<file path="src/rtl/dsm_decim_sinc2.sv">
// Second-order CIC (sinc2) decimator: rebuilds a signed DW-bit word from a
// 1-bit DSM bitstream, one word per R = 2^LOG2_R accepted samples.
module dsm_decim_sinc2 #(
  parameter int DW     = 9,
  parameter int LOG2_R = 6
) (
  input  logic          clk,
  input  logic          rst,
  input  logic          sync_clr,
  input  logic          din,
  input  logic          din_valid,
  output logic [DW-1:0] dout,
  output logic          dout_valid
);

  localparam int W  = DW + 2*LOG2_R;
  localparam int SH = 2*LOG2_R;

  // Bit levels +2^(DW-2)-1 / -2^(DW-2); the negative level is the bitwise inverse.
  localparam logic signed [W-1:0] XP   = W'(2**(DW-2) - 1);
  localparam logic signed [W-1:0] XN   = ~XP;
  localparam logic signed [W-1:0] YMAX = XP;
  localparam logic signed [W-1:0] YMIN = XN;

  logic signed [W-1:0]  x, i1, i2, i2_d, c1_d, c1, c2, y_sh;
  logic signed [DW-1:0] y;
  logic [LOG2_R-1:0]    cnt;
  logic                 tick, warm;

  always_comb begin
    x    = din ? XP : XN;
    c1   = i2 - i2_d;
    c2   = c1 - c1_d;
    y_sh = c2 >>> SH;
    if (y_sh > YMAX)      y = YMAX[DW-1:0];
    else if (y_sh < YMIN) y = YMIN[DW-1:0];
    else                  y = y_sh[DW-1:0];
  end

  // All arithmetic wraps modulo 2^W on purpose; the comb differences cancel it.
  always_ff @(posedge clk or negedge rst) begin
    if (!rst) begin
      i1 <= '0; i2 <= '0; i2_d <= '0; c1_d <= '0;
      cnt <= '0; tick <= 1'b0; warm <= 1'b0;
      dout <= '0; dout_valid <= 1'b0;
    end else if (sync_clr) begin
      i1 <= '0; i2 <= '0; i2_d <= '0; c1_d <= '0;
      cnt <= '0; tick <= 1'b0; warm <= 1'b0;
      dout <= '0; dout_valid <= 1'b0;
    end else begin
      dout_valid <= 1'b0;
      if (din_valid) begin
        i1  <= i1 + x;
        i2  <= i2 + i1;
        cnt <= cnt + 1'b1;
      end
      tick <= din_valid && (cnt == '1);
      // Comb uses pre-edge i2, i.e. the value latched at the frame boundary.
      if (tick) begin
        i2_d <= i2;
        c1_d <= c1;
        warm <= 1'b1;
        if (warm) begin
          dout       <= y;
          dout_valid <= 1'b1;
        end
      end
    end
  end

endmodule

</file>
<file path="config.mk">
export PLATFORM = asap7
export DESIGN_NAME = dsm_decim_sinc2
export DESIGN_NICKNAME = d
export VERILOG_FILES = /design/src/rtl/dsm_decim_sinc2.sv
export SDC_FILE = /design/constraint.sdc
export NUM_CORES = 1
export LEC_CHECK = 0
export BUFFER_PORTS_ARGS = -buffer_cell BUFx2_ASAP7_75t_R
export CORE_MARGIN = 2
export CORE_UTILIZATION = 50
export CORNER = WC
export DETAILED_ROUTE_END_ITERATION = 8
export PLACE_DENSITY = 0.71
export SLEW_MARGIN = 20
export SYNTH_ARGS = -nofsm -noshare
export SYNTH_HDL_FRONTEND = slang
export SYNTH_SLANG_ARGS = --single-unit
</file>
<file path="constraint.sdc">
# times in ps, capacitances in fF
create_clock -name clk -period 875 [get_ports clk]
set_input_delay 175 -clock clk [delete_from_list [all_inputs] [get_ports clk]]
set_output_delay 175 -clock clk [all_outputs]
set_load 2 [all_outputs]
</file>
* Word-level counts from Yosys, hierarchy flattened *
Cells that the tools add are included.
Widths: inputs -> output; s select.

cells by class
  add/subtract/negate cells = 5
  $mul = 0
  div/mod/pow operators = 0
  magnitude comparators = 2
  equal/unequal tests = 1
  shift operators = 0
  mux-type cells = 22
  bitwise operators = 0
  reduce and logical (&&, ||, !) cells = 5

operator list
  cell                 number
  $mux 21              9
  $mux 9               5
  $add 21x21->21       2
  $sub 21x21->21       2
  $mux 6               2
  $gt 9x8->1 const B   1
  $lt 9x8->1 const B   1
  $add 6x1->6 const B  1
  $eq 6x6->1 const B   1
  $mux 1               6
  $reduce_bool 2->1    3
  $reduce_and 2->1     1
  $logic_and 1x1->1    1

storage, ports and cells
  register bits = 102
  bits in latches = 0
  memory bits (writable) = 0
  bits in read-only memories = 0
  bits of input ports = 5
  output and inout port bits = 10
  word-level logic and storage cells = 44
  memories kept = 0

* Longest topological paths before layout *
Gate-level depths: netlist of the first run.

  depth in word-level cells = 8
  mapped depth = 20

* Least setup slack after synthesis of the first run *
No wires, ideal clock.

  kind = reg-to-reg
  start = register i2[1]
  end = register i2[20]
  setup time = 34.1 ps
  arrival time = 882.5 ps
  slack = -41.6 ps
  stages on the path, launching flop included = 20
  clock period less this slack = 916.6 ps
  cell sequence = DFFASRHQNx1 > INVx1 > FAx1 > INVx1 > FAx1 > INVx1 > FAx1 > MAJx2 > MAJx2 > AO21x1 > AO221x1 > AO221x1 > AND3x1 > OR3x1 > OA211x2 > MAJx2 > MAJx2 > XOR2x2 > AND3x1 > OA21x2

between the ends
  cells in the longest elaborated chain, start to end = 3

ends and longest elaborated chain
  element                 RTL line  RTL
  start, declared         25        logic signed [W-1:0] x, i1, i2, i2_d, c1_d, c1, c2, y_sh;
  start signal, assigned  54        i2 <= i2 + i1;
  $add 21x21->21          54
  $mux 21                 52        if (din_valid) begin
  $mux 21                 46        end else if (sync_clr) begin

No other way between the ends. The select of a mux whose other input is x is not followed.
A chain may end at the register's enable or synchronous reset.

* Final worst setup path of the first run *
  start = register i1[0]
  end = register i2[20]

between the ends
  cells in the longest elaborated chain, start to end = 3

ends and longest elaborated chain
  element                 RTL line  RTL
  start, declared         25
  start signal, assigned  53        i1 <= i1 + x;
  $add 21x21->21          54
  $mux 21                 52
  $mux 21                 46

No other way between the ends. The select of a mux whose other input is x is not followed.

==> summary.md, run 1 <==
| Metric | Value |
|---|---|
| Largest net degree at the start of global routing | `61` |
| Htree depth | `3` |
| Cell taking the most area after synthesis | `DFFASRHQNx1` |
| Synth cell count leaders | `DFFASRHQNx1, BUFx2, INVx1, AND2x2, XNOR2x2` |
| Multi-input gate area in the final layout | `81.30 um^2` |
| Routed WL | `2233 um` |
| Row count | `58` |
| CTS root buffer | `BUFx4` |
| Slew @ Worst Pin | `247.6 ps` |
| Hold_ws | `81.78 ps` |
| CTS Buffer Depth | `2` |
| Hold Vio Cnt, Final | `0` |
| CTS Sinks | `101` |
| Starting Density | `0.5170` |
| Clk slew on worst S/H paths | `51 ps` |
| Startpoint Class | `register` |
| DR WL M4 | `124 um` |
| DRC viols | `0` |
| Async S/R FF share, synth | `1.000` |
| Pre-CTS WS | `-16.43 ps` |
| FF+latch count, synth | `101` |
| Synth warn | `1` |
| First-pass GRT wire length | `3703 um` |
| Buffers on Ports | `14` |
| RSZ-0062 raised after global routing | `true` |
| Vias per cell | `7.261` |
| Fraction of layout instances using a drive strength above 1 | `0.3985` |
| Main synth FF type | `DFFASRHQNx1` |
| Worst Path Required | `950 ps` |
| Tot GR Track Use | `0.06652` |
| Crit path from | `i1[0]` |
| Die height | `20.09 um` |
| CTS tree | `built` |
| Lkg Pwr | `1580 nW` |
| Reg-to-Reg Start | `i1[0]` |
| Clock Latency Late Sink | `103 ps` |
| Crit path time final | `886.7 ps` |
| GRT overflow | `0` |
| Hold buffers post-CTS | `0` |
| I/O pin total | `15` |
| Register area share after synthesis | `0.2959` |
| CORE AREA | `250.3 um^2` |
| Vias | `8,750` |
| Layout Nets | `1,093` |
| Wl on M2 | `923 um` |
| Register area | `38.29 um^2` |
| Avg WL per Cell | `1.853 um` |
| DP HPWL | `1671 um` |
| Cells after synthesis | `985` |
| Worst setup EP type | `register` |
| Drt initial violations | `264` |
| Number of global-route vias before repair | `8,073` |
| Top-count cell post-synth | `DFFASRHQNx1` |
| Final critical-path share of the clock period | `1.013` |
| Post-synth top area share | `0.2959` |
| CTS Buf Count | `9` |
| Failing checks | `negative setup slack` |
| CP max FO | `2` |
| Worst EP arrival | `962 ps` |
| Peak supply drop | `2.631 mV` |
| WS Path Type | `reg2reg` |
| Fill count | `1,364` |
| Hold_sp | `dout[4]` |
| Status | `finished with violations` |
| Slew Limit Fails | `0` |
| Post-route ant nets | `0` |
| 1st-pass router iterations | `4` |
| Synth area leaders | `DFFASRHQNx1, XNOR2x2, AND2x2` |
| Die width | `20.09 um` |
| Slew HR | `0.2263` |
| Post-synth cell types | `48` |
| DIE AREA | `403.5 um^2` |
| Final setup violation count | `2` |
| Clock skew | `9.856 ps` |
| Worst hold path type | `reg2reg` |
| PwrDens | `2731 nW/um^2` |
| # diodes | `0` |
| Routability Congestion | `0.5498` |
| Mean Syn Cell Area | `0.1314 um^2` |
| Max-cap violations | `0` |
| Achievable Freq | `1128 MHz` |
| DR WL M3 | `1164 um` |
| Setup WS post-layout | `-11.74 ps` |
| Area grow syn2layout | `7.143%` |
| Mapped Area | `129.4 um^2` |
==> layout make-up <==
type | count | area share
multi-input cells | 720 | 0.5863
tie cells | 101 | 0.03186
inverters | 77 | 0.02492
flip-flops and latches | 101 | 0.2761
clock buffers | 10 | 0.008097
repair buffers | 74 | 0.04017
well taps | 116 | 0.02440
clock inverters | 6 | 0.008097
==> flip-flops by register name, indices dropped and copies added, names as in the netlist <==
register and flops:
c1_d 21, i2_d 21, dout 8, i1 21
dout_valid 1, warm 1, i2 21, cnt 6
tick 1
==> final timing paths <==
check	depth (start not counted)	to	slack (ps)
setup / recovery	19	i2[20]	-12
hold / removal	1	dout[4]	82
setup reg to reg	19	i2[20]	-12
hold reg to reg	1	dout[4]	82
max in group asynchronous	2	c1_d[16]	590
min in group asynchronous	1	cnt[3]	95
==> report_power, final <==
part           internal [mW]  switching (mW)  leakage [nW]  total, mW
sequential            0.0683         0.00897           188     0.0775
clock                 0.0230          0.0418          32.4     0.0649
combinational          0.125           0.110          1360      0.236
==> logic make-up after synthesis <==
| logic type | count (synthesis) | share of synthesized area |
|---|---|---|
| flip-flops | 101 | 0.2959 |
| XOR/XNOR | 94 | 0.1169 |
| AO/OA/AOI/OAI | 281 | 0.2521 |
| buffers and inverters | 163 | 0.07672 |
| other | 1 | 0.0003380 |
| AND/OR/NAND/NOR | 308 | 0.2182 |
| adder cells (fa/ha/maj) | 37 | 0.03977 |
==> cells in the final DEF, fill, tap and decap left out, drive strengths merged, types with 4 or more instances in the layout <==
cell type	n
AND2	73
AND3	56
AND4	8
AO21	58
AO22	17
AO221	8
AO32	12
AOI21	29
AOI221	6
BUF	84
DFFASRHQN	101
FA	4
INV	81
MAJ	33
NAND2	64
NAND3	8
NOR2	33
OA21	54
OA211	48
OAI21	25
OAI22	9
OR2	24
OR3	23
OR4	13
TIEHI	101
XNOR2	70
XOR2	24
==> timing repair <==
| action | CTS | global route |
|---|---|---|
| gates resized for setup | 1 | 3 |
| pin swaps | 5 | 6 |
| setup buffers | 4 | 9 |
| endpoints found under the setup margin | 8 | 8 |
==> metrics by stage <==
stage / setup TNS [ps] / total power, mW / cells / utilization / instance area [um^2]
after floorplan: -14.98 / 0.2846 / 1085 / - / 133.9
after global placement: -43.06 / 0.3100 / 1176 / 0.5405 / 135.3
after detailed placement: -123.8 / 0.3124 / 1176 / 0.5405 / 135.3
after CTS: -20.56 / 0.3777 / 1196 / 0.5508 / 137.9
after global routing: -158.2 / 0.3952 / 1205 / 0.5539 / 138.7
final: -12.26 / 0.3787 / 1205 / 0.5539 / 138.7
==> metal layers <==
layer | global-route usage | share of wire
M2 | 0.1559 | 0.41
M3 | 0.1422 | 0.52
M4 | 0.01179 | 0.056
M5 | 0.01122 | 0.0099
M6 | 0 | 0
M7 | 0 | 0
==> critical path, stage by stage, from the launching register on <==
cell	delay (ps)
DFFASRHQNx1	116
NOR2x2	25
FAx1	28
INVx1	24
FAx1	33
INVx1	30
FAx1	35
MAJx2	51
MAJx2	45
AO21x1	38
AO221x1	51
AO221x1	48
AND3x2	30
OR3x1	40
OA211x2	56
MAJx2	45
MAJx2	43
XOR2x2	52
AND3x1	37
OA21x2	31
(Power assumes the default switching activity.)
==> run 2, diff against run 1 <==
--- a/config.mk
+++ b/config.mk
@@ -8,7 +8,9 @@
 export BUFFER_PORTS_ARGS = -buffer_cell BUFx2_ASAP7_75t_R
+export CELL_PAD_IN_SITES_DETAIL_PLACEMENT = 1
+export CELL_PAD_IN_SITES_GLOBAL_PLACEMENT = 1
 export CORE_MARGIN = 2
-export CORE_UTILIZATION = 50
+export CORE_UTILIZATION = 47
 export CORNER = WC
 export DETAILED_ROUTE_END_ITERATION = 8
-export PLACE_DENSITY = 0.71
+export PLACE_DENSITY_LB_ADDON = 0.1
 export SLEW_MARGIN = 20
==> constraint.sdc (replaced) <==
# times in ps, capacitances in fF
create_clock -name clk -period 875 [get_ports clk]
set_input_delay 87.5 -clock clk [delete_from_list [all_inputs] [get_ports clk]]
set_output_delay 87.5 -clock clk [all_outputs]
set_load 2 [all_outputs]
==> run 2 against run 1 <==
Via count is 2.4% higher. The run still ends with negative setup slack unresolved. Count of clock-buffer cells in the layout up 1. Power fell by 1.4%. Clock power fell by 11%. Worst hold slack worse by 65 ps. Non-clock buffer count decreased by 2. Combinational power barely moved. Fmax increased by 0.54%. Critical path depth is the same. Die area grew 5.1%. Routed wire length up 18%.
==> summary.md, run 2 (synthesis gave the netlist of run 1 again) <==
| Metric | Value |
|---|---|
| Largest net degree at the start of global routing | `58 (was 61)` |
| DIE AREA | `424.1 um^2 (was 403.5 um^2)` |
| Worst setup EP type | `register (unchanged)` |
| Final setup violation count | `1 (was 2)` |
| Logic pwr share | `0.638 (was 0.624)` |
| Fraction of layout instances using a drive strength above 1 | `0.3961 (was 0.3985)` |
| Avg WL per Cell | `2.183 um (was 1.853 um)` |
| Startpoint Class | `register (unchanged)` |
| WS Path Type | `reg2reg (unchanged)` |
| Clk network pwr share | `0.154 (was 0.171)` |
| Buffers on Ports | `14 (unchanged)` |
| CORE AREA | `267.7 um^2 (was 250.3 um^2)` |
| Die width | `20.59 um (was 20.09 um)` |
| I/O pin total | `15 (unchanged)` |
| First-pass GRT wire length | `4184 um (was 3703 um)` |
| Area grow syn2layout | `6.895% (was 7.143%)` |
| P_sw | `0.1601 mW (was 0.1608 mW)` |
| Slew Limit Fails | `0 (unchanged)` |
| Hold_ws | `16.84 ps (was 81.78 ps)` |
| RSZ-0062 raised after global routing | `true (unchanged)` |
| # diodes | `0 (unchanged)` |
| Status | `finished with violations (unchanged)` |
| Starting Density | `0.4834 (was 0.5170)` |
| Routability Congestion | `0.5694 (was 0.5498)` |
| DRC viols | `0 (unchanged)` |
| Vias | `8,961 (was 8,750)` |
| Crit-path cells | `NOR2x2 > FAx1 > INVx1 > FAx1 > INVx1 > FAx1 > MAJx2 > MAJx2 > AO21x1 > AO221x1 > AO221x1 > AND3x2 > OR3x1 > OA211x2 > MAJx2 > MAJx2 > XOR2x2 > AND3x1 > OA21x2 (unchanged)` |
| Worst hold path type | `in2async (was reg2reg)` |
| Max-cap violations | `0 (unchanged)` |
| Vias per cell | `7.418 (was 7.261)` |
| Crit path time final | `882.0 ps (was 886.7 ps)` |
| Slew @ Worst Pin | `227.4 ps (was 247.6 ps)` |
| Final critical-path share of the clock period | `1.008 (was 1.013)` |
| Layout Nets | `1,092 (was 1,093)` |
| DP HPWL | `2018 um (was 1671 um)` |
| Clk slew on worst S/H paths | `48 ps (was 51 ps)` |
| Slew HR | `0.2893 (was 0.2263)` |
| Most common cell on crit path | `MAJx2 (unchanged)` |
| Sequential power share | `0.208 (was 0.205)` |
| Die height | `20.59 um (was 20.09 um)` |
| Failing checks | `negative setup slack (unchanged)` |
| Post-route ant nets | `0 (unchanged)` |
| CTS Buffer Depth | `2 (unchanged)` |
| Lkg Pwr | `1576 nW (was 1580 nW)` |
| Number of global-route vias before repair | `8,435 (was 8,073)` |
| Max stage delay on crit path | `115 ps (was 116 ps)` |
| CTS Buf Count | `9 (unchanged)` |
| Slowest-stage cell, CP | `DFFASRHQNx1 (unchanged)` |
| Worst Reg-to-Reg Cells | `19 (unchanged)` |
| CTS Sinks | `101 (unchanged)` |
| Pre-CTS WS | `-15.58 ps (was -16.43 ps)` |
| Setup WS post-layout | `-6.955 ps (was -11.74 ps)` |
| Htree depth | `3 (unchanged)` |
| CTS tree | `built (unchanged)` |
| Hold Vio Cnt, Final | `0 (unchanged)` |
| CTS root buffer | `BUFx4 (unchanged)` |
| Routed WL | `2637 um (was 2233 um)` |
| PwrDens | `2698 nW/um^2 (was 2731 nW/um^2)` |
| Hold buffers post-CTS | `0 (unchanged)` |
| CP max FO | `2 (unchanged)` |
| P_int | `0.2116 mW (was 0.2163 mW)` |
| 1st-pass router iterations | `3 (was 4)` |
| Clock skew | `9.240 ps (was 9.856 ps)` |
| Achievable Freq | `1134 MHz (was 1128 MHz)` |
| Sw frac | `0.4288 (was 0.4247)` |
| Commonest cells after routing, fill and taps aside | `DFFASRHQNx1, TIEHIx1, INVx1, AND2x2, XNOR2x2 (unchanged)` |
| Fill count | `1,881 (was 1,364)` |
| Worst EP arrival | `957 ps (was 962 ps)` |
| Clock Latency Late Sink | `101 ps (was 103 ps)` |
| Drt initial violations | `193 (was 264)` |
| Worst Path Required | `950 ps (about the same)` |
| Row count | `60 (was 58)` |
| Tot GR Track Use | `0.07414 (was 0.06652)` |
| GRT overflow | `0 (unchanged)` |
| Peak supply drop | `1.974 mV (was 2.631 mV)` |
## run 2: changes by cell type in the layout (fill, tap and decap cells not counted), sizes merged
| cell | change |
|---|---|
| XNOR2 | +1 |
| BUF | -1 |
| CKINVDC | -1 |
## run 2: critical path: cells and delay by family (launching register included)
| kind | cells | cell delay [ps] |
|---|---|---|
| XOR/XNOR | 1 | 52 |
| buffers and inverters | 2 | 53 |
| adder cells (fa/ha/maj) | 7 | 279 |
| flip-flops | 1 | 115 |
| AO/OA/AOI/OAI | 5 | 225 |
| AND/OR/NAND/NOR | 4 | 131 |
## run 2: area by class of cell
| cell class | count | area (um^2) | share of cell area |
|---|---|---|---|
| multi-input combinational | 721 | 81.40 | 0.5884 |
| sequential | 101 | 38.29 | 0.2768 |
| timing repair buffer | 72 | 5.570 | 0.04026 |
| tie | 101 | 4.418 | 0.03194 |
| tap | 120 | 3.499 | 0.02530 |
| inverter | 77 | 3.470 | 0.02508 |
| clock buffer | 11 | 1.064 | 0.007694 |
| clock inverter | 5 | 0.6269 | 0.004532 |
## run 2: path summary, 6_finish.rpt
kind / endpoint / slack [ps] / startpoint
max in group asynchronous: i1[4] / 656 / rst
min in group clk: i1[18] / 51 / sync_clr
hold / removal: i1[17] / 17 / rst
hold reg to reg: dout[1] / 83 / dout[1]
setup / recovery: i2[20] / -7 / i1[0]
setup reg to reg: i2[20] / -7 / i1[0]
## run 2: through the flow
| step | total power [mW] | cell area [um^2] | cells | utilization | setup TNS, ps |
|---|---|---|---|---|---|
| after floorplan | 0.2846 | 133.9 | 1085 | - | -14.98 |
| after CTS | 0.3727 | 137.7 | 1202 | 0.5143 | -9.015 |
| after detailed placement | 0.3159 | 135.7 | 1182 | 0.5068 | -89.65 |
| final | 0.3733 | 138.3 | 1208 | 0.5168 | -6.955 |
| after global placement | 0.3138 | 135.7 | 1182 | 0.5068 | -37.34 |
| after global routing | 0.3893 | 138.3 | 1208 | 0.5168 | -163.4 |
## run 2: power groups by stage
stage | Combinational [mW] | Clock [mW] | Sequential, mW
6_report | 0.238 | 0.0575 | 0.0775
5_1_grt | 0.250 | 0.0616 | 0.0782
4_1_cts | 0.237 | 0.0586 | 0.0775
3_5_place_dp | 0.236 | 0 | 0.0797
3_3_place_gp | 0.234 | 0 | 0.0796
2_1_floorplan | 0.211 | 0 | 0.0739
## run 2: layer usage
metal,GRT usage,vias up,wire length [um]
M5,0.01626,0,56
M6,0,0,0
M3,0.1664,214,1423
M7,0,-,0
M1,-,3483,-
M2,0.1635,5238,1056
M4,0.01024,26,100
## run 2: repair_timing
| item | CTS | global route |
|---|---|---|
| cloned | 0 | 1 |
| gates resized for setup | 1 | 3 |
| pin swaps | 2 | 4 |
| setup endpoints to repair | 8 | 9 |
| endpoints found under the hold margin | 0 | 0 |
| setup buffers | 4 | 3 |
==> run 3, diff against run 2 <==
CELL_PAD_IN_SITES_DETAIL_PLACEMENT = 0   (was 1)
CELL_PAD_IN_SITES_GLOBAL_PLACEMENT = 2   (was 1)
CORE_UTILIZATION = 39   (was 47)
==> run 3 against run 2 <==
Largest power group unchanged. Final area increased by 0.65%. Highest routed layer unchanged. Critical endpoint unchanged. Combinational power barely moved. Fmax fell by 0.59%. Largest cell class unchanged. Non-clock buffer count increased by 5. Critical path type unchanged. Flip-flop and latch count stayed put. First-iteration DRC count up 15%. The flow still finishes with violations (negative setup slack). Power grew 2.3%.
==> summary.md, run 3 (synthesis gave the netlist of run 1 again) <==
| Metric | Value |
|---|---|
| Failing checks | `negative setup slack (unchanged)` |
| Dpl cells | `1,198 (was 1,182)` |
| DIE AREA | `493.6 um^2 (was 424.1 um^2)` |
| Setup WS post-layout | `-12.19 ps (was -6.955 ps)` |
| Hold Vio Cnt, Final | `0 (unchanged)` |
| CTS Buffer Depth | `2 (unchanged)` |
| Max-cap violations | `0 (unchanged)` |
| DRC viols | `0 (unchanged)` |
| Number of global-route vias before repair | `7,822 (was 8,435)` |
| First-pass GRT wire length | `3984 um (was 4184 um)` |
| Layout Nets | `1,097 (was 1,092)` |
| Hold_ws | `10.70 ps (was 16.84 ps)` |
| Fin cells | `1,225 (was 1,208)` |
| Final critical-path share of the clock period | `1.014 (was 1.008)` |
| Vias | `8,780 (was 8,961)` |
| Final setup violation count | `1 (unchanged)` |
| Clk slew on worst S/H paths | `49 ps (was 48 ps)` |
| Lkg Pwr | `1584 nW (was 1576 nW)` |
| Die height | `22.22 um (was 20.59 um)` |
| Delay-heaviest family, CP | `adder cells (unchanged)` |
| Worst Path Required | `953 ps (was 950 ps)` |
| Final instance area | `139.2 um^2 (was 138.3 um^2)` |
| Largest net degree at the start of global routing | `71 (was 58)` |
| Fraction of layout instances using a drive strength above 1 | `0.3989 (was 0.3961)` |
| Fin util | `0.4306 (was 0.5168)` |
| Routability Congestion | `0.5382 (was 0.5694)` |
| Slew Limit Fails | `0 (unchanged)` |
| CP max FO | `2 (unchanged)` |
| R2r setup slk | `-12 ps (was -7 ps)` |
| Tot GR Track Use | `0.06218 (was 0.07414)` |
| I/O pin total | `15 (unchanged)` |
| DP HPWL | `1806 um (was 2018 um)` |
| WS Path Type | `reg2reg (unchanged)` |
| Routed WL | `2489 um (was 2637 um)` |
| Row count | `66 (was 60)` |
| Drt initial violations | `221 (was 193)` |
| Worst setup EP type | `register (unchanged)` |
| Slowest-stage cell, CP | `DFFASRHQNx1 (unchanged)` |
| # diodes | `0 (unchanged)` |
| Slew HR | `0.2970 (was 0.2893)` |
| Pre-CTS WS | `-16.28 ps (was -15.58 ps)` |
| Slew @ Worst Pin | `224.9 ps (was 227.4 ps)` |
| Die width | `22.22 um (was 20.59 um)` |
| Worst Reg-to-Reg Cells | `19 (unchanged)` |
| 1st-pass router iterations | `3 (unchanged)` |
| Crit-path cells | `NOR2x2 > FAx1 > INVx1 > FAx1 > INVx1 > FAx1 > MAJx2 > MAJx2 > AO21x1 > AO221x1 > AO221x1 > AND3x2 > OR3x1 > OA211x2 > MAJx2 > MAJx2 > XOR2x2 > AND3x1 > OA21x2 (unchanged)` |
| CTS root buffer | `BUFx4 (unchanged)` |
| Htree depth | `3 (unchanged)` |
| CORE AREA | `323.3 um^2 (was 267.7 um^2)` |
| DP Area | `136.3 um^2 (was 135.7 um^2)` |
| Reg-to-Reg Start | `i2[0] (was i1[0])` |
| Tot Pwr | `0.3819 mW (was 0.3733 mW)` |
| GRT overflow | `0 (unchanged)` |
| Max stage delay on crit path | `116 ps (was 115 ps)` |
| Buffers on Ports | `14 (unchanged)` |
| Commonest cells after routing, fill and taps aside | `DFFASRHQNx1, TIEHIx1, INVx1, AND2x2, BUFx2 (was DFFASRHQNx1, TIEHIx1, INVx1, AND2x2, XNOR2x2)` |
| Peak supply drop | `0.9043 mV (was 1.974 mV)` |
| Clock Latency Late Sink | `104 ps (was 101 ps)` |
| Buf/Inv on CP | `2 (unchanged)` |
| CTS Sinks | `101 (unchanged)` |
| Area grow syn2layout | `7.594% (was 6.895%)` |
| CTS tree | `built (unchanged)` |
| Vias per cell | `7.167 (was 7.418)` |
| Startpoint Class | `register (unchanged)` |
| Setup TNS | `-12.19 ps (was -6.955 ps)` |
| Worst EP arrival | `965 ps (was 957 ps)` |
| RSZ-0062 raised after global routing | `true (unchanged)` |
| Crit path time final | `887.2 ps (was 882.0 ps)` |
| Clock skew | `8.088 ps (was 9.240 ps)` |
| Worst hold path type | `in2async (unchanged)` |
| CTS Buf Count | `9 (unchanged)` |
| Post-route ant nets | `0 (unchanged)` |
| Reg2reg end | `i2[20] (unchanged)` |
| Achievable Freq | `1127 MHz (was 1134 MHz)` |
| Most common cell on crit path | `MAJx2 (unchanged)` |
| PwrDens | `2743 nW/um^2 (was 2698 nW/um^2)` |
| Starting Density | `0.4003 (was 0.4834)` |
| Avg WL per Cell | `2.032 um (was 2.183 um)` |
| Status | `finished with violations (unchanged)` |
| Instance count on the critical path | `19 (unchanged)` |
run 3: final cells by class:
type / count / area (um^2)
Clock buffer: 11 / 1.298
Clock inverter: 5 / 0.6998
Fill cell: 1775 / 184.1
Inverter: 77 / 3.455
Multi-Input combinational cell: 721 / 81.41
Sequential cell: 101 / 38.29
Tap cell: 132 / 3.849
Tie cell: 101 / 4.418
Timing Repair Buffer: 77 / 5.817
run 3: timing repair:
item	CTS	global route
gates cloned	0	1
setup buffers	7	2
endpoints found under the hold margin	20	0
hold buffers	1	0
pin swaps	16	8
setup endpoints to repair	8	9
resized for setup	2	1
run 3: report_power, final:
group / internal, mW / switching, mW / leakage [nW]
combinational: 0.127 / 0.112 / 1370
sequential: 0.0683 / 0.00851 / 188
clock: 0.0242 / 0.0404 / 30.7
run 3: per-layer routing:
layer | part of all wire | track usage | wire, um
M2 | 0.45 | 0.1514 | 1110
M3 | 0.50 | 0.1249 | 1244
M4 | 0.039 | 0.01022 | 98
M5 | 0.014 | 0.01481 | 36
M6 | 0 | 0 | 0
M7 | 0 | 0 | 0
run 3: worst max-delay path by stage:
| stage | startpoint | endpoint | slack, ps |
|---|---|---|---|
| after detailed placement | i1[0] | i2[20] | -16 |
| after CTS | i2[0] | i2[20] | -20 |
| after floorplan | i2[1] | i2[20] | -15 |
| after global placement | i1[0] | i2[20] | -17 |
| after global routing | i2[0] | i2[20] | -48 |
| final | i2[0] | i2[20] | -12 |
